File: src/rtl/dvb_s2_axis_frame_align_if.sv
// AXI-stream bus bundle for the DVB-S2 frame aligner: data, end-of-frame and TID/TDEST/TUSER sideband.
interface dvb_s2_axis_frame_align_if #(
  parameter int pDAT_W   = 8,
  parameter int pTID_W   = 8,
  parameter int pTDEST_W = 4,
  parameter int pTUSER_W = 9
);
  logic                tvalid;
  logic                tready;
  logic [pDAT_W-1:0]   tdata;
  logic                tlast;
  logic [pTID_W-1:0]   tid;
  logic [pTDEST_W-1:0] tdest;
  logic [pTUSER_W-1:0] tuser;

  modport master (output tvalid, tdata, tlast, tid, tdest, tuser, input tready);
  modport slave  (input tvalid, tdata, tlast, tid, tdest, tuser, output tready);
endinterface

File: src/rtl/dvb_s2_axis_frame_align.sv
// Forces each AXI-stream frame to exactly len beats (pad short / truncate long) ahead of the LDPC encoder.
// One register stage (accept at t -> m_axis_tvalid at t+1); s_axis_tready is combinational from m_axis_tready and low while padding.
module dvb_s2_axis_frame_align #(
  parameter int pDAT_W   = 8,
  parameter int pTID_W   = 8,
  parameter int pTDEST_W = 4,
  parameter int pTUSER_W = 9,
  parameter int pLEN_W   = 16,
  parameter bit pPAD_EN  = 1'b1
) (
  input  logic                     iclk,
  input  logic                     iresetn,
  input  logic [pLEN_W-1:0]        ilen,
  dvb_s2_axis_frame_align_if.slave  s_axis,
  dvb_s2_axis_frame_align_if.master m_axis,
  output logic                     obusy,
  output logic                     oframe_done,
  output logic [pLEN_W-1:0]        oframe_beatnum,
  output logic                     oframe_error
);

  localparam logic [1:0] ST_IDLE = 2'd0;
  localparam logic [1:0] ST_PASS = 2'd1;
  localparam logic [1:0] ST_PAD  = 2'd2;
  localparam logic [1:0] ST_DROP = 2'd3;

  localparam logic [pLEN_W-1:0] LEN_ONE = {{(pLEN_W-1){1'b0}}, 1'b1};
  localparam logic [pLEN_W-1:0] LEN_MAX = '1;

  logic [1:0]          state;
  logic [pLEN_W-1:0]   len;
  logic [pLEN_W-1:0]   ocnt;
  logic [pLEN_W-1:0]   icnt;

  logic                out_vld;
  logic                out_last;
  logic [pDAT_W-1:0]   out_dat;
  logic [pTID_W-1:0]   tid_q;
  logic [pTDEST_W-1:0] tdest_q;
  logic [pTUSER_W-1:0] tuser_q;

  logic                out_free;
  logic                s_rdy;
  logic                s_fire;
  logic                is_idle;
  logic [pLEN_W-1:0]   len_now;
  logic [pLEN_W-1:0]   ocnt_now;
  logic [pLEN_W-1:0]   icnt_now;
  logic                at_len;
  logic                pass_last;
  logic                pass_err;
  logic [1:0]          pass_next;
  logic                pad_last;

  always_comb begin
    out_free = !out_vld || m_axis.tready;
    case (state)
      ST_IDLE, ST_PASS: s_rdy = out_free;
      ST_DROP:          s_rdy = 1'b1;
      default:          s_rdy = 1'b0;
    endcase
    s_fire  = s_axis.tvalid && s_rdy;
    is_idle = (state == ST_IDLE);

    // A first beat is judged against the length being sampled right now, not the stale latch.
    len_now  = is_idle ? ((ilen == '0) ? LEN_ONE : ilen) : len;
    ocnt_now = is_idle ? LEN_ONE : ocnt + LEN_ONE;
    icnt_now = is_idle ? LEN_ONE : ((icnt == LEN_MAX) ? icnt : icnt + LEN_ONE);
    at_len   = (ocnt_now == len_now);

    pass_last = 1'b0;
    pass_err  = 1'b0;
    pass_next = ST_PASS;
    if (s_axis.tlast) begin
      pass_err = !at_len;
      if (at_len || !pPAD_EN) begin
        pass_last = 1'b1;
        pass_next = ST_IDLE;
      end else begin
        pass_next = ST_PAD;
      end
    end else if (at_len) begin
      pass_last = 1'b1;
      pass_next = ST_DROP;
    end

    pad_last = ((ocnt + LEN_ONE) == len);
  end

  always_ff @(posedge iclk or negedge iresetn) begin
    if (!iresetn) begin
      state          <= ST_IDLE;
      len            <= '0;
      ocnt           <= '0;
      icnt           <= '0;
      tid_q          <= '0;
      tdest_q        <= '0;
      tuser_q        <= '0;
      oframe_done    <= 1'b0;
      oframe_beatnum <= '0;
      oframe_error   <= 1'b0;
    end else begin
      oframe_done <= 1'b0;
      case (state)
        ST_IDLE, ST_PASS: begin
          if (s_fire) begin
            if (is_idle) begin
              len     <= len_now;
              tid_q   <= s_axis.tid;
              tdest_q <= s_axis.tdest;
              tuser_q <= s_axis.tuser;
            end
            ocnt  <= ocnt_now;
            icnt  <= icnt_now;
            state <= pass_next;
            if (s_axis.tlast) begin
              oframe_done    <= 1'b1;
              oframe_beatnum <= icnt_now;
              oframe_error   <= pass_err;
            end
          end
        end
        ST_PAD: begin
          if (out_free) begin
            ocnt <= ocnt + LEN_ONE;
            if (pad_last) state <= ST_IDLE;
          end
        end
        ST_DROP: begin
          if (s_fire) begin
            icnt <= icnt_now;
            if (s_axis.tlast) begin
              state          <= ST_IDLE;
              oframe_done    <= 1'b1;
              oframe_beatnum <= icnt_now;
              oframe_error   <= 1'b1;
            end
          end
        end
        default: state <= ST_IDLE;
      endcase
    end
  end

  // Output register: reloads in the same cycle the consumer takes the previous beat.
  always_ff @(posedge iclk or negedge iresetn) begin
    if (!iresetn) begin
      out_vld  <= 1'b0;
      out_last <= 1'b0;
      out_dat  <= '0;
    end else if (s_fire && state != ST_DROP) begin
      out_vld  <= 1'b1;
      out_last <= pass_last;
      out_dat  <= s_axis.tdata;
    end else if (state == ST_PAD && out_free) begin
      out_vld  <= 1'b1;
      out_last <= pad_last;
      out_dat  <= '0;
    end else if (m_axis.tready) begin
      out_vld  <= 1'b0;
    end
  end

  assign s_axis.tready = s_rdy;
  assign m_axis.tvalid = out_vld;
  assign m_axis.tlast  = out_last;
  assign m_axis.tdata  = out_dat;
  assign m_axis.tid    = tid_q;
  assign m_axis.tdest  = tdest_q;
  assign m_axis.tuser  = tuser_q;
  assign obusy         = (state != ST_IDLE) || out_vld;

endmodule

File: src/flat_wrapper.sv
// flat-port wrapper written by rule: the top's interface ports become plain ports
module dvb_s2_axis_frame_align_flat 
#(
  parameter int pDAT_W   = 8,
  parameter int pTID_W   = 8,
  parameter int pTDEST_W = 4,
  parameter int pTUSER_W = 9,
  parameter int pLEN_W   = 16,
  parameter bit pPAD_EN  = 1'b1
)
  (iclk, iresetn, ilen, obusy, oframe_done, oframe_beatnum, oframe_error, s_axis_tvalid, s_axis_tdata, s_axis_tlast, s_axis_tid, s_axis_tdest, s_axis_tuser, s_axis_tready, m_axis_tvalid, m_axis_tdata, m_axis_tlast, m_axis_tid, m_axis_tdest, m_axis_tuser, m_axis_tready);
  dvb_s2_axis_frame_align_if #(.pDAT_W(pDAT_W), .pTID_W(pTID_W), .pTDEST_W(pTDEST_W), .pTUSER_W(pTUSER_W)) s_axis_i ();
  dvb_s2_axis_frame_align_if #(.pDAT_W(pDAT_W), .pTID_W(pTID_W), .pTDEST_W(pTDEST_W), .pTUSER_W(pTUSER_W)) m_axis_i ();
  input  logic iclk;
  input  logic iresetn;
  input  logic [pLEN_W-1:0] ilen;
  output logic obusy;
  output logic oframe_done;
  output logic [pLEN_W-1:0] oframe_beatnum;
  output logic oframe_error;
  input wire logic [$bits(s_axis_i.tvalid)-1:0] s_axis_tvalid;
  input wire logic [$bits(s_axis_i.tdata)-1:0] s_axis_tdata;
  input wire logic [$bits(s_axis_i.tlast)-1:0] s_axis_tlast;
  input wire logic [$bits(s_axis_i.tid)-1:0] s_axis_tid;
  input wire logic [$bits(s_axis_i.tdest)-1:0] s_axis_tdest;
  input wire logic [$bits(s_axis_i.tuser)-1:0] s_axis_tuser;
  output wire logic [$bits(s_axis_i.tready)-1:0] s_axis_tready;
  output wire logic [$bits(m_axis_i.tvalid)-1:0] m_axis_tvalid;
  output wire logic [$bits(m_axis_i.tdata)-1:0] m_axis_tdata;
  output wire logic [$bits(m_axis_i.tlast)-1:0] m_axis_tlast;
  output wire logic [$bits(m_axis_i.tid)-1:0] m_axis_tid;
  output wire logic [$bits(m_axis_i.tdest)-1:0] m_axis_tdest;
  output wire logic [$bits(m_axis_i.tuser)-1:0] m_axis_tuser;
  input wire logic [$bits(m_axis_i.tready)-1:0] m_axis_tready;
  assign s_axis_i.tvalid = s_axis_tvalid;
  assign s_axis_i.tdata = s_axis_tdata;
  assign s_axis_i.tlast = s_axis_tlast;
  assign s_axis_i.tid = s_axis_tid;
  assign s_axis_i.tdest = s_axis_tdest;
  assign s_axis_i.tuser = s_axis_tuser;
  assign s_axis_tready = s_axis_i.tready;
  assign m_axis_tvalid = m_axis_i.tvalid;
  assign m_axis_tdata = m_axis_i.tdata;
  assign m_axis_tlast = m_axis_i.tlast;
  assign m_axis_tid = m_axis_i.tid;
  assign m_axis_tdest = m_axis_i.tdest;
  assign m_axis_tuser = m_axis_i.tuser;
  assign m_axis_i.tready = m_axis_tready;
  dvb_s2_axis_frame_align #(.pDAT_W(pDAT_W), .pTID_W(pTID_W), .pTDEST_W(pTDEST_W), .pTUSER_W(pTUSER_W), .pLEN_W(pLEN_W), .pPAD_EN(pPAD_EN)) u_core (.iclk(iclk), .iresetn(iresetn), .ilen(ilen), .s_axis(s_axis_i), .m_axis(m_axis_i), .obusy(obusy), .oframe_done(oframe_done), .oframe_beatnum(oframe_beatnum), .oframe_error(oframe_error));
endmodule
File: config.mk
export PLATFORM = asap7
export DESIGN_NAME = dvb_s2_axis_frame_align_flat
export DESIGN_NICKNAME = d
export VERILOG_FILES = /design/src/rtl/dvb_s2_axis_frame_align_if.sv /design/src/rtl/dvb_s2_axis_frame_align.sv /design/src/flat_wrapper.sv
export SDC_FILE = /design/constraint.sdc
export NUM_CORES = 1
export LEC_CHECK = 0
export BUFFER_PORTS_ARGS = -buffer_cell BUFx3_ASAP7_75t_R
export CAP_MARGIN = 20
export CELL_PAD_IN_SITES_DETAIL_PLACEMENT = 0
export CELL_PAD_IN_SITES_GLOBAL_PLACEMENT = 1
export CORE_ASPECT_RATIO = 1.75
export CORE_MARGIN = 2
export CORE_UTILIZATION = 41
export CORNER = TC
export CTS_CLUSTER_SIZE = 25
export DETAILED_ROUTE_END_ITERATION = 6
export PLACE_DENSITY = 0.84
export SLEW_MARGIN = 20
export SYNTH_ARGS = -nofsm -noshare
export SYNTH_HDL_FRONTEND = slang
export SYNTH_SLANG_ARGS = --single-unit
export TNS_END_PERCENT = 5
File: constraint.sdc
# times in ps, capacitances in fF
create_clock -name iclk -period 405 [get_ports iclk]
set_input_delay 60.75 -clock iclk [delete_from_list [all_inputs] [get_ports iclk]]
set_output_delay 60.75 -clock iclk [all_outputs]
set_load 0.5 [all_outputs]
==> impl_metrics.prom, run 1 <==
# TYPE chip_impl_metric gauge
chip_impl_info{name="outcome",value="completed"} 1
chip_impl_metric{name="stdcell_count",unit=""} 871
chip_impl_metric{name="dpl.cell_count",unit=""} 853
chip_impl_metric{name="worst-path-max-fanout",unit=""} 6
chip_impl_metric{name="cts_repair_resize_count",unit=""} 0
chip_impl_metric{name="relSlewSlack",unit="%"} 44.60
chip_impl_metric{name="multi_input_area",unit="um^2"} 34.15
chip_impl_metric{name="cts_hold_buffers",unit=""} 0
chip_impl_metric{name="filler_cell_count",unit=""} 962
chip_impl_metric{name="final-setup-viol-count",unit=""} 0
chip_impl_metric{name="cts_buffers",unit=""} 9
chip_impl_metric{name="globalRouteOverflowTotal",unit=""} 0
chip_impl_metric{name="ios",unit=""} 101
chip_impl_metric{name="layout-area-overhead-vs-synth",unit="%"} 25.06
chip_impl_metric{name="period_minus_slack",unit="ps"} 399.2
chip_impl_metric{name="max_slew.worst_pin.slew",unit="ps"} 177.3
chip_impl_metric{name="clk_transition_reported_paths",unit="ps"} 31
chip_impl_metric{name="maximum_frequency_from_static_timing_analysis",unit="GHz"} 2.505
chip_impl_metric{name="first_pass_grt_wire_length",unit="um"} 2675
chip_impl_metric{name="clock_skew",unit="ps"} 5.981
chip_impl_info{name="clock_tree.root_cell",value="BUFx4_ASAP7_75t_R"} 1
chip_impl_metric{name="power.density",unit="nW/um^2"} 14800
chip_impl_metric{name="vias_per_cell",unit=""} 6.433
chip_impl_metric{name="timing_max_transition_violations_final",unit=""} 0
chip_impl_info{name="crit_path_end_kind",value="flop"} 1
chip_impl_metric{name="antenna_cells",unit=""} 0
chip_impl_metric{name="design.core.area",unit="um^2"} 182.8
chip_impl_metric{name="postSynthCellCount",unit=""} 524
chip_impl_metric{name="worst_path_largest_cell_delay",unit="ps"} 67
chip_impl_metric{name="gp_routability_congestion",unit=""} 0.5778
chip_impl_metric{name="critical_path_arrival",unit="ps"} 452
chip_impl_metric{name="mappedNetlistArea",unit="um^2"} 76.98
chip_impl_info{name="cts_tree",value="built"} 1
chip_impl_metric{name="storage_cell_area",unit="um^2"} 37.53
chip_impl_info{name="crit_slowest_cell",value="DFFASRHQNx1_ASAP7_75t_R"} 1
chip_impl_metric{name="tritoncts_num_sinks",unit=""} 99
chip_impl_metric{name="detailedRoute.firstPassIterationCount",unit=""} 4
chip_impl_metric{name="report.final.hold_viol_count",unit=""} 0
chip_impl_metric{name="max_root_sink_buffers",unit=""} 2
chip_impl_metric{name="floorplan.initialDensity",unit="%"} 42.11
chip_impl_metric{name="drive_above_1_share",unit="%"} 31.66
chip_impl_metric{name="power.ir.vdd_worst",unit="V"} 0.004751
chip_impl_metric{name="die_area",unit="um^2"} 317.7
chip_impl_info{name="cp-start-kind",value="flop"} 1
chip_impl_metric{name="wl",unit="um"} 1702
chip_impl_metric{name="required",unit="ps"} 458
chip_impl_metric{name="half_perimeter_wire_length_after_placement",unit="um"} 1345
chip_impl_metric{name="detail_route.drc_violations",unit=""} 0
chip_impl_metric{name="synth.avg_cell_area",unit="um^2"} 0.1469
chip_impl_info{name="min-delay-path-class",value="in2async"} 1
chip_impl_metric{name="die_w",unit="um"} 14.36
chip_impl_metric{name="grt_start_max_net_pins",unit=""} 51
chip_impl_info{name="critical_path_class",value="reg2reg"} 1
chip_impl_metric{name="first_global_vias",unit=""} 5293
chip_impl_metric{name="seq_area_frac_synth",unit="%"} 48.75
chip_impl_info{name="worstPathCellList",value="OR5x1 -> BUFx3 -> OR2x2 -> XNOR2x2 -> OA211x2 -> AND5x1 -> OA222x2 -> XNOR2x1 -> AO32x2"} 1
chip_impl_metric{name="grtUsageTotal",unit="%"} 6.458
chip_impl_metric{name="wire_per_inst",unit="um"} 1.954
chip_impl_metric{name="nNetsFinal",unit=""} 784
chip_impl_metric{name="portBuffers",unit=""} 100
chip_impl_metric{name="clkLatencyLatePin",unit="ps"} 69
chip_impl_info{name="crit-reg2reg-launch",value="u_core.ocnt[3]$_DFFE_PN0P_"} 1
chip_impl_metric{name="total_of_max_cap_violations",unit=""} 0
chip_impl_metric{name="htreeDepth",unit=""} 3
chip_impl_metric{name="floorplan.rows",unit=""} 66
chip_impl_info{name="rsz0062_at_grt",value="false"} 1
chip_impl_info{name="startpoint",value="u_core.ocnt[3]$_DFFE_PN0P_"} 1
chip_impl_metric{name="antenna_violating_nets_post_route",unit=""} 0
chip_impl_metric{name="die_y",unit="um"} 22.13
chip_impl_metric{name="fin_hold_ws",unit="ps"} 4.398
chip_impl_metric{name="yosysWarningCount",unit=""} 1
chip_impl_metric{name="detailroute.via_count",unit=""} 5603
chip_impl_metric{name="ys_seq_elements",unit=""} 99
chip_impl_metric{name="detailedRoute.firstIterationViolations",unit=""} 123
chip_impl_metric{name="fin_crit_sh",unit="%"} 98.57
chip_impl_metric{name="power.static_leakage",unit="nW"} 66.14
chip_impl_metric{name="synth_unique_cells",unit=""} 35
layout make-up:
type / instances / area share [%]
inverters: 70 / 3.180
well taps: 132 / 3.998
clock buffers: 9 / 0.9541
flip-flops and latches: 99 / 38.98
multi-input cells: 326 / 35.47
clock inverters: 7 / 1.196
repair buffers: 129 / 11.72
tie cells: 99 / 4.498
where the power goes:
part	internal (mW)	total (mW)	leakage, nW	switching [mW]
Clock	0.0515	0.160	1.98	0.108
Sequential	0.434	0.519	16.2	0.0851
Combinational	0.395	0.746	48.0	0.351
Total	0.880	1.42	66.1	0.545
layout by cell type (no fill, tap or decap), drive strengths merged, types with 6 or more instances in the layout:
cell type  Yosys  layout
AND2          14      14
AND3          28      28
AO21          67      67
AO22          10      10
AO32           9       9
AOI21          6       6
BUF           28     138
DFFASRHQN     99      99
INV           70      75
NAND2         23      23
NOR2          27      27
OA21          23      23
OA211          9       9
OAI21         19      19
OAI22          6       6
OR2           10      10
OR3           18      18
OR4           11      11
TIEHI          1      99
XNOR2         29      29
path summary, 6_finish.rpt:
kind                                                        endpoint  slack (ps)  cells past startpoint
max in group asynchronous                u_core.icnt[14]$_DFFE_PN0P_         288                      2
min in group iclk                          u_core.len[8]$_DFFE_PN0P_           7                      2
worst max-delay path                     u_core.state[1]$_DFFE_PN0P_           6                      9
worst max register to register           u_core.state[1]$_DFFE_PN0P_           6                      9
worst min-delay path              u_core.m_axis.tdata[0]$_DFFE_PN0P_           4                      1
worst min register to register  u_core.oframe_beatnum[6]$_DFFE_PN0P_          56                      1
cell families after synthesis:
family                 after synthesis  synth area share (%)
AND/OR/NAND/NOR                    141                 16.74
AO/OA/AOI/OAI                      154                 21.14
other                                1               0.05682
buffers and inverters               98                 6.837
XOR/XNOR                            31                 6.477
flip-flops                          99                 48.75
critical path, delay by kind of cell, from the launching register on:
family	cells	cell delay [ps]
AOI/OAI and AO/OA	3	97
buffers and inverters	1	32
DFF	1	67
and+or+nand+nor	3	134
xor gates and xnor gates	2	53
flip-flops by register name, indices dropped and copies added, names as in the netlist:
| signal | count |
|---|---|
| u_core.state | 2 |
| u_core.m_axis.tuser | 9 |
| u_core.len | 16 |
| u_core.m_axis.tlast | 1 |
| u_core.oframe_beatnum | 16 |
| u_core.oframe_error | 1 |
| u_core.m_axis.tdest | 4 |
| u_core.m_axis.tid | 8 |
| u_core.icnt | 16 |
| u_core.m_axis.tvalid | 1 |
| u_core.oframe_done | 1 |
| u_core.m_axis.tdata | 8 |
| u_core.ocnt | 16 |
synth_stat cells, drive strengths merged:
cell type,instances,area [um^2]
AND5,1,0.1166
AND3,28,2.449
TIEHI,1,0.04374
OAI22,6,0.8748
DFFASRHQN,99,37.53
XNOR2,29,4.666
AOI22,1,0.1458
OA21,23,2.347
AO32,9,1.064
AO22,10,1.312
BUF,28,2.202
OAI21,19,2.216
OR5,3,0.3499
OR3,18,1.575
OA211,9,1.050
NAND3,1,0.1604
AND4,4,0.4082
OR4,11,1.137
OR2,10,0.8748
NAND2,23,2.012
AO21,67,5.861
OA222,1,0.1750
AOI21,6,0.6998
NOR3,1,0.1604
AOI211,3,0.5249
NOR2,27,2.362
INV,70,3.062
AND2,14,1.283
XOR2,2,0.3208
per-stage QoR:
stage	setup slack [ps]	TNS (ps)	util, %	power, mW	cell area [um^2]
after global routing	1.596	0	52.66	1.484	96.27
final	5.785	0	52.66	1.425	96.27
after CTS	2.954	0	52.56	1.432	96.10
after floorplan	-3.307	-3.307	-	1.077	81.27
after detailed placement	4.580	0	51.43	1.276	94.03
after global placement	12.59	0	51.43	1.266	94.03
routing by layer:
metal | wire [um] | vias up | track usage [%]
M7 | 0 | - | 0
M6 | 0 | 0 | 0
M5 | 69 | 0 | 2.324
M4 | 195 | 55 | 3.265
M3 | 873 | 310 | 13.77
M2 | 564 | 3148 | 12.07
M1 | - | 2090 | -
what timing repair did:
action / CTS / global route
setup buffers: 0 / 2
endpoints found under the setup margin: 0 / 1
endpoints found under the hold margin: 0 / 0
Power figures use the tool's default switching activity.
==> run 2, diff against run 1 <==
--- a/config.mk
+++ b/config.mk
@@ -10,7 +10,7 @@
 export CELL_PAD_IN_SITES_DETAIL_PLACEMENT = 0
 export CELL_PAD_IN_SITES_GLOBAL_PLACEMENT = 1
 export CORE_ASPECT_RATIO = 1.75
-export CORE_MARGIN = 2
+export CORE_MARGIN = 1
 export CORE_UTILIZATION = 41
 export CORNER = TC
 export CTS_CLUSTER_SIZE = 25
==> run 2 against run 1 <==
  * Critical path depth unchanged
  * Setup slack improved by 5.4 ps
  * Die area down 22%
  * Sequential share of layout area is essentially flat
  * Hold slack worse by 2.3 ps
  * Count of clock-buffer cells in the layout increased by 4
  * Total power rose by 1.1%
  * Cell area decreased by 0.11%
  * Register-to-register slack better by 5 ps
  * Combinational power about the same
  * Clock skew is 0.35 ps lower
==> impl_metrics.prom, run 2 (synthesized netlist as in run 1, its figures left out) <==
# TYPE chip_impl_metric gauge
chip_impl_metric{name="worst-path-max-fanout",unit=""} 9
chip_impl_metric{name="cts_hold_buffers",unit=""} 0
chip_impl_metric{name="ios",unit=""} 101
chip_impl_metric{name="wl",unit="um"} 1683
chip_impl_metric{name="nNetsFinal",unit=""} 782
chip_impl_info{name="outcome",value="completed"} 1
chip_impl_metric{name="clkLatencyLatePin",unit="ps"} 68
chip_impl_metric{name="required",unit="ps"} 457
chip_impl_metric{name="reg2regPathDepth",unit=""} 9
chip_impl_metric{name="critical_path_arrival",unit="ps"} 445
chip_impl_metric{name="total_of_max_cap_violations",unit=""} 0
chip_impl_metric{name="stdcell_count",unit=""} 869
chip_impl_metric{name="gp_routability_congestion",unit=""} 0.5458
chip_impl_metric{name="cts_buffers",unit=""} 9
chip_impl_metric{name="multi_input_area",unit="um^2"} 34.16
chip_impl_metric{name="fin_crit_sh",unit="%"} 97.23
chip_impl_metric{name="antenna_violating_nets_post_route",unit=""} 0
chip_impl_metric{name="first_global_vias",unit=""} 5385
chip_impl_metric{name="dpl.cell_count",unit=""} 852
chip_impl_metric{name="half_perimeter_wire_length_after_placement",unit="um"} 1264
chip_impl_metric{name="die_w",unit="um"} 12.36
chip_impl_metric{name="power.ir.vdd_worst",unit="V"} 0.004032
chip_impl_metric{name="detailroute.via_count",unit=""} 5547
chip_impl_metric{name="period_minus_slack",unit="ps"} 393.8
chip_impl_metric{name="drive_above_1_share",unit="%"} 31.61
chip_impl_info{name="worst_reg2reg_path_endpoint",value="u_core.state[1]$_DFFE_PN0P_"} 1
chip_impl_info{name="cts_tree",value="built"} 1
chip_impl_metric{name="vias_per_cell",unit=""} 6.383
chip_impl_metric{name="power.static_leakage",unit="nW"} 66.49
chip_impl_metric{name="timing_max_transition_violations_final",unit=""} 0
chip_impl_metric{name="filler_cell_count",unit=""} 999
chip_impl_info{name="crit_path_end_kind",value="flop"} 1
chip_impl_metric{name="max_slew.worst_pin.slew",unit="ps"} 260.2
chip_impl_metric{name="maximum_frequency_from_static_timing_analysis",unit="GHz"} 2.540
chip_impl_info{name="cp-start-kind",value="flop"} 1
chip_impl_metric{name="detailedRoute.firstPassIterationCount",unit=""} 4
chip_impl_metric{name="antenna_cells",unit=""} 0
chip_impl_metric{name="detailedRoute.firstIterationViolations",unit=""} 99
chip_impl_metric{name="final-setup-viol-count",unit=""} 0
chip_impl_metric{name="relSlewSlack",unit="%"} 18.67
chip_impl_metric{name="clk_transition_reported_paths",unit="ps"} 29
chip_impl_metric{name="floorplan.rows",unit=""} 66
chip_impl_info{name="clock_tree.root_cell",value="BUFx4_ASAP7_75t_R"} 1
chip_impl_metric{name="wire_per_inst",unit="um"} 1.937
chip_impl_metric{name="grtUsageTotal",unit="%"} 8.433
chip_impl_metric{name="fin_area",unit="um^2"} 96.17
chip_impl_metric{name="placed_area",unit="um^2"} 94.00
chip_impl_metric{name="report.final.hold_viol_count",unit=""} 0
chip_impl_info{name="crit-reg2reg-launch",value="u_core.ocnt[4]$_DFFE_PN0P_"} 1
chip_impl_metric{name="grt_start_max_net_pins",unit=""} 100
chip_impl_metric{name="power.density",unit="nW/um^2"} 14980
chip_impl_metric{name="globalRouteOverflowTotal",unit=""} 0
chip_impl_info{name="critical_path_class",value="reg2reg"} 1
chip_impl_metric{name="fin_hold_ws",unit="ps"} 2.132
chip_impl_info{name="layout.cells.most_common",value="BUFx3_ASAP7_75t_R"} 1
chip_impl_info{name="min-delay-path-class",value="in2async"} 1
chip_impl_metric{name="die_y",unit="um"} 20.13
chip_impl_metric{name="die_area",unit="um^2"} 248.7
chip_impl_metric{name="layout-area-overhead-vs-synth",unit="%"} 24.92
chip_impl_metric{name="max_root_sink_buffers",unit=""} 2
chip_impl_info{name="final_cell_mix",value="BUFx3_ASAP7_75t_R, DFFASRHQNx1_ASAP7_75t_R, TIEHIx1_ASAP7_75t_R"} 1
chip_impl_info{name="rsz0062_at_grt",value="false"} 1
chip_impl_metric{name="clock_skew",unit="ps"} 5.627
chip_impl_metric{name="tritoncts_num_sinks",unit=""} 99
chip_impl_metric{name="detail_route.drc_violations",unit=""} 0
chip_impl_metric{name="floorplan.initialDensity",unit="%"} 41.88
chip_impl_metric{name="design.core.area",unit="um^2"} 183.8
chip_impl_metric{name="p_total",unit="mW"} 1.440
chip_impl_metric{name="reg2reg_setup_slack",unit="ps"} 11
chip_impl_metric{name="storage_cell_area",unit="um^2"} 37.53
chip_impl_metric{name="htreeDepth",unit=""} 3
chip_impl_metric{name="portBuffers",unit=""} 100
chip_impl_metric{name="first_pass_grt_wire_length",unit="um"} 2663
## run 2: changes by cell type in the layout (fill, tap and decap cells not counted), sizes merged
cell / delta
BUF: +2
INV: -3
CKINVDC: -1
## run 2: how the worst max path moves through the flow
| stage | endpoint | cells past startpoint | slack [ps] | startpoint |
|---|---|---|---|---|
| global placement | u_core.state[1]$_DFFE_PN0P_ | 9 | 14 | u_core.ocnt[4]$_DFFE_PN0P_ |
| CTS | u_core.state[1]$_DFFE_PN0P_ | 9 | 9 | u_core.ocnt[4]$_DFFE_PN0P_ |
| global route | u_core.state[1]$_DFFE_PN0P_ | 9 | 0.8 | u_core.ocnt[4]$_DFFE_PN0P_ |
| detailed placement | u_core.state[1]$_DFFE_PN0P_ | 9 | 11 | u_core.ocnt[3]$_DFFE_PN0P_ |
| floorplan | u_core.state[1]$_DFFE_PN0P_ | 9 | -3 | u_core.ocnt[2]$_DFFE_PN0P_ |
| finish | u_core.state[1]$_DFFE_PN0P_ | 9 | 11 | u_core.ocnt[4]$_DFFE_PN0P_ |
## run 2: timing repair
| action | in CTS | in global routing |
|---|---|---|
| endpoints found under the setup margin | 0 | 1 |
| resized for setup | 0 | 2 |
| setup buffers | 0 | 1 |
## run 2: worst max-delay path: stages, from the launching register on
cell and delay (ps):
DFFASRHQNx1_ASAP7_75t_R 65, OR5x1_ASAP7_75t_R 62, BUFx6f_ASAP7_75t_R 28, OR4x1_ASAP7_75t_R 44, XNOR2x2_ASAP7_75t_R 31, NOR2x1_ASAP7_75t_R 13, AND5x1_ASAP7_75t_R 42, OA222x2_ASAP7_75t_R 41
XNOR2x1_ASAP7_75t_R 23, AO32x2_ASAP7_75t_R 28
## run 2: routing by layer
layer	wire length, um	share of wire, %	GRT usage [%]	vias up
M6	0	0	0	0
M2	525	31	15.95	3077
M1	-	-	-	2086
M5	90	5.3	3.400	0
M3	956	57	19.37	297
M7	0	0	0	-
M4	111	6.6	1.949	87
## run 2: area by class of cell
class	instances	area share, %
tie	99	4.503
timing repair buffer	127	11.67
clock inverter	3	0.5609
sequential	99	39.02
clock buffer	13	1.531
tap	132	4.002
multi-input combinational	326	35.52
inverter	70	3.184
## run 2: stage by stage
step / utilization (%) / setup slack (ps) / TNS [ps]
after floorplan: - / -3.307 / -3.307
after global placement: 51.14 / 14.41 / 0
after detailed placement: 51.14 / 10.50 / 0
after CTS: 52.24 / 8.761 / 0
after global routing: 52.32 / 0.8473 / 0
final: 52.32 / 11.23 / 0
## run 2: power by group
group          switching, mW  leakage, nW  internal, mW
Combinational          0.351         48.1         0.394
Clock                  0.101         2.25        0.0709
Sequential            0.0885         16.2         0.434
Total                  0.541         66.5         0.899
==> run 3, diff against run 2 <==
--- a/config.mk
+++ b/config.mk
@@ -11,11 +11,11 @@
 export CELL_PAD_IN_SITES_GLOBAL_PLACEMENT = 1
 export CORE_ASPECT_RATIO = 1.75
 export CORE_MARGIN = 1
-export CORE_UTILIZATION = 41
+export CORE_UTILIZATION = 46
 export CORNER = TC
 export CTS_CLUSTER_SIZE = 25
 export DETAILED_ROUTE_END_ITERATION = 6
-export PLACE_DENSITY = 0.84
+export PLACE_DENSITY = 0.89
 export SLEW_MARGIN = 20
 export SYNTH_ARGS = -nofsm -noshare
 export SYNTH_HDL_FRONTEND = slang
==> constraint.sdc (replaced) <==
# times in ps, capacitances in fF
create_clock -name iclk -period 420 [get_ports iclk]
set_input_delay 63 -clock iclk [delete_from_list [all_inputs] [get_ports iclk]]
set_output_delay 63 -clock iclk [all_outputs]
set_load 0.5 [all_outputs]
==> run 3 against run 2 <==
  * Final cell count shrank 0.92%
  * Flip-flop and latch count unchanged
  * Sequential share of layout area increased by 0.11 points
  * Core utilization grew 5.7 points
  * Setup slack gained 3.1 ps
  * Critical path depth unchanged
  * Non-clock buffer count fell by 2
  * Total power fell by 2.3%
  * Wire length up 2.0%
  * Global-route usage rose by 1.1 points
  * Critical endpoint unchanged
==> impl_metrics.prom, run 3 (synthesized netlist as in run 1, its figures left out) <==
# TYPE chip_impl_metric gauge
chip_impl_metric{name="fin_crit_sh",unit="%"} 96.60
chip_impl_metric{name="clock_skew",unit="ps"} 4.767
chip_impl_metric{name="grt_start_max_net_pins",unit=""} 49
chip_impl_metric{name="postCtsSetupBuffers",unit=""} 0
chip_impl_metric{name="htreeDepth",unit=""} 3
chip_impl_metric{name="power.density",unit="nW/um^2"} 14670
chip_impl_metric{name="max_root_sink_buffers",unit=""} 2
chip_impl_info{name="crit_path_end_kind",value="flop"} 1
chip_impl_metric{name="wl",unit="um"} 1716
chip_impl_metric{name="cts_repair_resize_count",unit=""} 0
chip_impl_metric{name="portBuffers",unit=""} 100
chip_impl_info{name="cts_tree",value="built"} 1
chip_impl_metric{name="grt_use_m4",unit="%"} 2.056
chip_impl_metric{name="grt.m2_usage",unit="%"} 18.17
chip_impl_metric{name="report.final.hold_viol_count",unit=""} 0
chip_impl_info{name="clock_tree.root_cell",value="BUFx4_ASAP7_75t_R"} 1
chip_impl_metric{name="required",unit="ps"} 470
chip_impl_metric{name="p_total",unit="mW"} 1.407
chip_impl_metric{name="stdcell_count",unit=""} 861
chip_impl_metric{name="die_w",unit="um"} 11.78
chip_impl_metric{name="timing_max_transition_violations_final",unit=""} 0
chip_impl_info{name="critical_path_class",value="reg2reg"} 1
chip_impl_metric{name="first_pass_grt_wire_length",unit="um"} 2736
chip_impl_metric{name="worst-path-max-fanout",unit=""} 9
chip_impl_metric{name="total_of_max_cap_violations",unit=""} 0
chip_impl_metric{name="cts_hold_buffers",unit=""} 0
chip_impl_metric{name="cts_buffers",unit=""} 9
chip_impl_metric{name="drive_above_1_share",unit="%"} 31.29
chip_impl_metric{name="period_minus_slack",unit="ps"} 405.7
chip_impl_metric{name="vias_per_cell",unit=""} 6.574
chip_impl_metric{name="globalRouteOverflowTotal",unit=""} 0
chip_impl_metric{name="die_area",unit="um^2"} 225.1
chip_impl_metric{name="clk_transition_reported_paths",unit="ps"} 28
chip_impl_metric{name="final-setup-viol-count",unit=""} 0
chip_impl_info{name="final_cell_mix",value="BUFx3_ASAP7_75t_R, DFFASRHQNx1_ASAP7_75t_R, TIEHIx1_ASAP7_75t_R"} 1
chip_impl_metric{name="first_global_vias",unit=""} 5544
chip_impl_info{name="layout.cells.most_common",value="BUFx3_ASAP7_75t_R"} 1
chip_impl_metric{name="antenna_cells",unit=""} 0
chip_impl_metric{name="max_slew.worst_pin.slew",unit="ps"} 188.5
chip_impl_info{name="rsz0062_at_grt",value="false"} 1
chip_impl_metric{name="relSlewSlack",unit="%"} 41.10
chip_impl_metric{name="nNetsFinal",unit=""} 780
chip_impl_metric{name="layout-area-overhead-vs-synth",unit="%"} 24.57
chip_impl_metric{name="floorplan.initialDensity",unit="%"} 46.56
chip_impl_metric{name="floorplan.rows",unit=""} 63
chip_impl_metric{name="filler_cell_count",unit=""} 864
chip_impl_metric{name="detail_route.drc_violations",unit=""} 0
chip_impl_metric{name="detailedRoute.firstIterationViolations",unit=""} 110
chip_impl_info{name="outcome",value="completed"} 1
chip_impl_metric{name="detailroute.via_count",unit=""} 5660
chip_impl_metric{name="antenna_violating_nets_post_route",unit=""} 0
chip_impl_metric{name="wire_per_inst",unit="um"} 1.993
chip_impl_metric{name="half_perimeter_wire_length_after_placement",unit="um"} 1278
chip_impl_metric{name="dpl.cell_count",unit=""} 845
chip_impl_metric{name="grtUsageTotal",unit="%"} 9.550
chip_impl_metric{name="design.core.area",unit="um^2"} 165.3
chip_impl_metric{name="power.ir.vdd_worst",unit="V"} 0.004729
chip_impl_metric{name="die_y",unit="um"} 19.11
chip_impl_metric{name="maximum_frequency_from_static_timing_analysis",unit="GHz"} 2.465
chip_impl_info{name="grt_most_used_layer",value="M3"} 1
chip_impl_metric{name="ios",unit=""} 101
chip_impl_metric{name="grtUsagem3",unit="%"} 21.87
chip_impl_metric{name="gp_routability_congestion",unit=""} 0.5619
chip_impl_metric{name="finalCoreUtilization",unit="%"} 58.00
chip_impl_metric{name="detailedRoute.firstPassIterationCount",unit=""} 4
chip_impl_metric{name="clkLatencyLatePin",unit="ps"} 67
chip_impl_metric{name="aggregate_negative_setup_slack",unit="ps"} 0
chip_impl_metric{name="critical_path_arrival",unit="ps"} 456
chip_impl_metric{name="power.static_leakage",unit="nW"} 66.51
chip_impl_info{name="min-delay-path-class",value="in2async"} 1
chip_impl_info{name="cp-start-kind",value="flop"} 1
chip_impl_metric{name="tritoncts_num_sinks",unit=""} 99
-- run 3: layout make-up --
cell class	instances	area, um^2	area share, %
Sequential cell	99	37.53	39.14
Multi-Input combinational cell	326	34.15	35.61
Timing Repair Buffer	125	10.99	11.46
Tie cell	99	4.330	4.516
Tap cell	126	3.674	3.832
Inverter	70	3.062	3.193
Clock buffer	15	2.056	2.144
Clock inverter	1	0.1021	0.1064
-- run 3: where the power goes --
group | leakage, nW | internal [mW] | switching [mW]
logic | 47.5 | 0.377 | 0.341
clock network | 2.84 | 0.0937 | 0.0907
registers | 16.2 | 0.419 | 0.0854
-- run 3: worst paths after layout --
| path | endpoint | start | cells past startpoint | slack, ps |
|---|---|---|---|---|
| max reg2reg | u_core.state[1]$_DFFE_PN0P_ | u_core.ocnt[3]$_DFFE_PN0P_ | 9 | 14 |
| max in group asynchronous | u_core.m_axis.tdata[2]$_DFFE_PN0P_ | iresetn | 2 | 293 |
| min reg2reg | u_core.oframe_beatnum[10]$_DFFE_PN0P_ | u_core.oframe_beatnum[10]$_DFFE_PN0P_ | 1 | 57 |
| max | u_core.state[1]$_DFFE_PN0P_ | u_core.ocnt[3]$_DFFE_PN0P_ | 9 | 14 |
| min in group iclk | u_core.len[4]$_DFFE_PN0P_ | ilen[4] | 2 | 12 |
| min | u_core.len[3]$_DFFE_PN0P_ | iresetn | 1 | 12 |
-- run 3: critical path: stages, from the launching register on --
cell and delay [ps]:
DFFASRHQNx1_ASAP7_75t_R 65, OR5x1_ASAP7_75t_R 58, BUFx3_ASAP7_75t_R 33, OR5x1_ASAP7_75t_R 60
XNOR2x2_ASAP7_75t_R 33, AND2x2_ASAP7_75t_R 21, AND3x1_ASAP7_75t_R 25, OA222x2_ASAP7_75t_R 40
XNOR2x1_ASAP7_75t_R 23, AO32x2_ASAP7_75t_R 29
-- run 3: per-stage QoR --
stage / hold slack (ps) / setup slack [ps] / area (um^2)
after floorplan: 41.84 / 8.577 / 81.27
after global placement: 57.16 / 20.68 / 93.73
after detailed placement: 58.13 / 19.15 / 93.73
after CTS: 10.21 / 14.42 / 95.89
after global routing: 7.510 / 5.561 / 95.89
final: 11.55 / 14.30 / 95.89
-- run 3: layer usage --
metal	vias to the layer above	routed length, um
M2	3153	531
M1	2082	-
M4	98	112
M7	-	0
M5	0	100
M6	0	0
M3	327	970
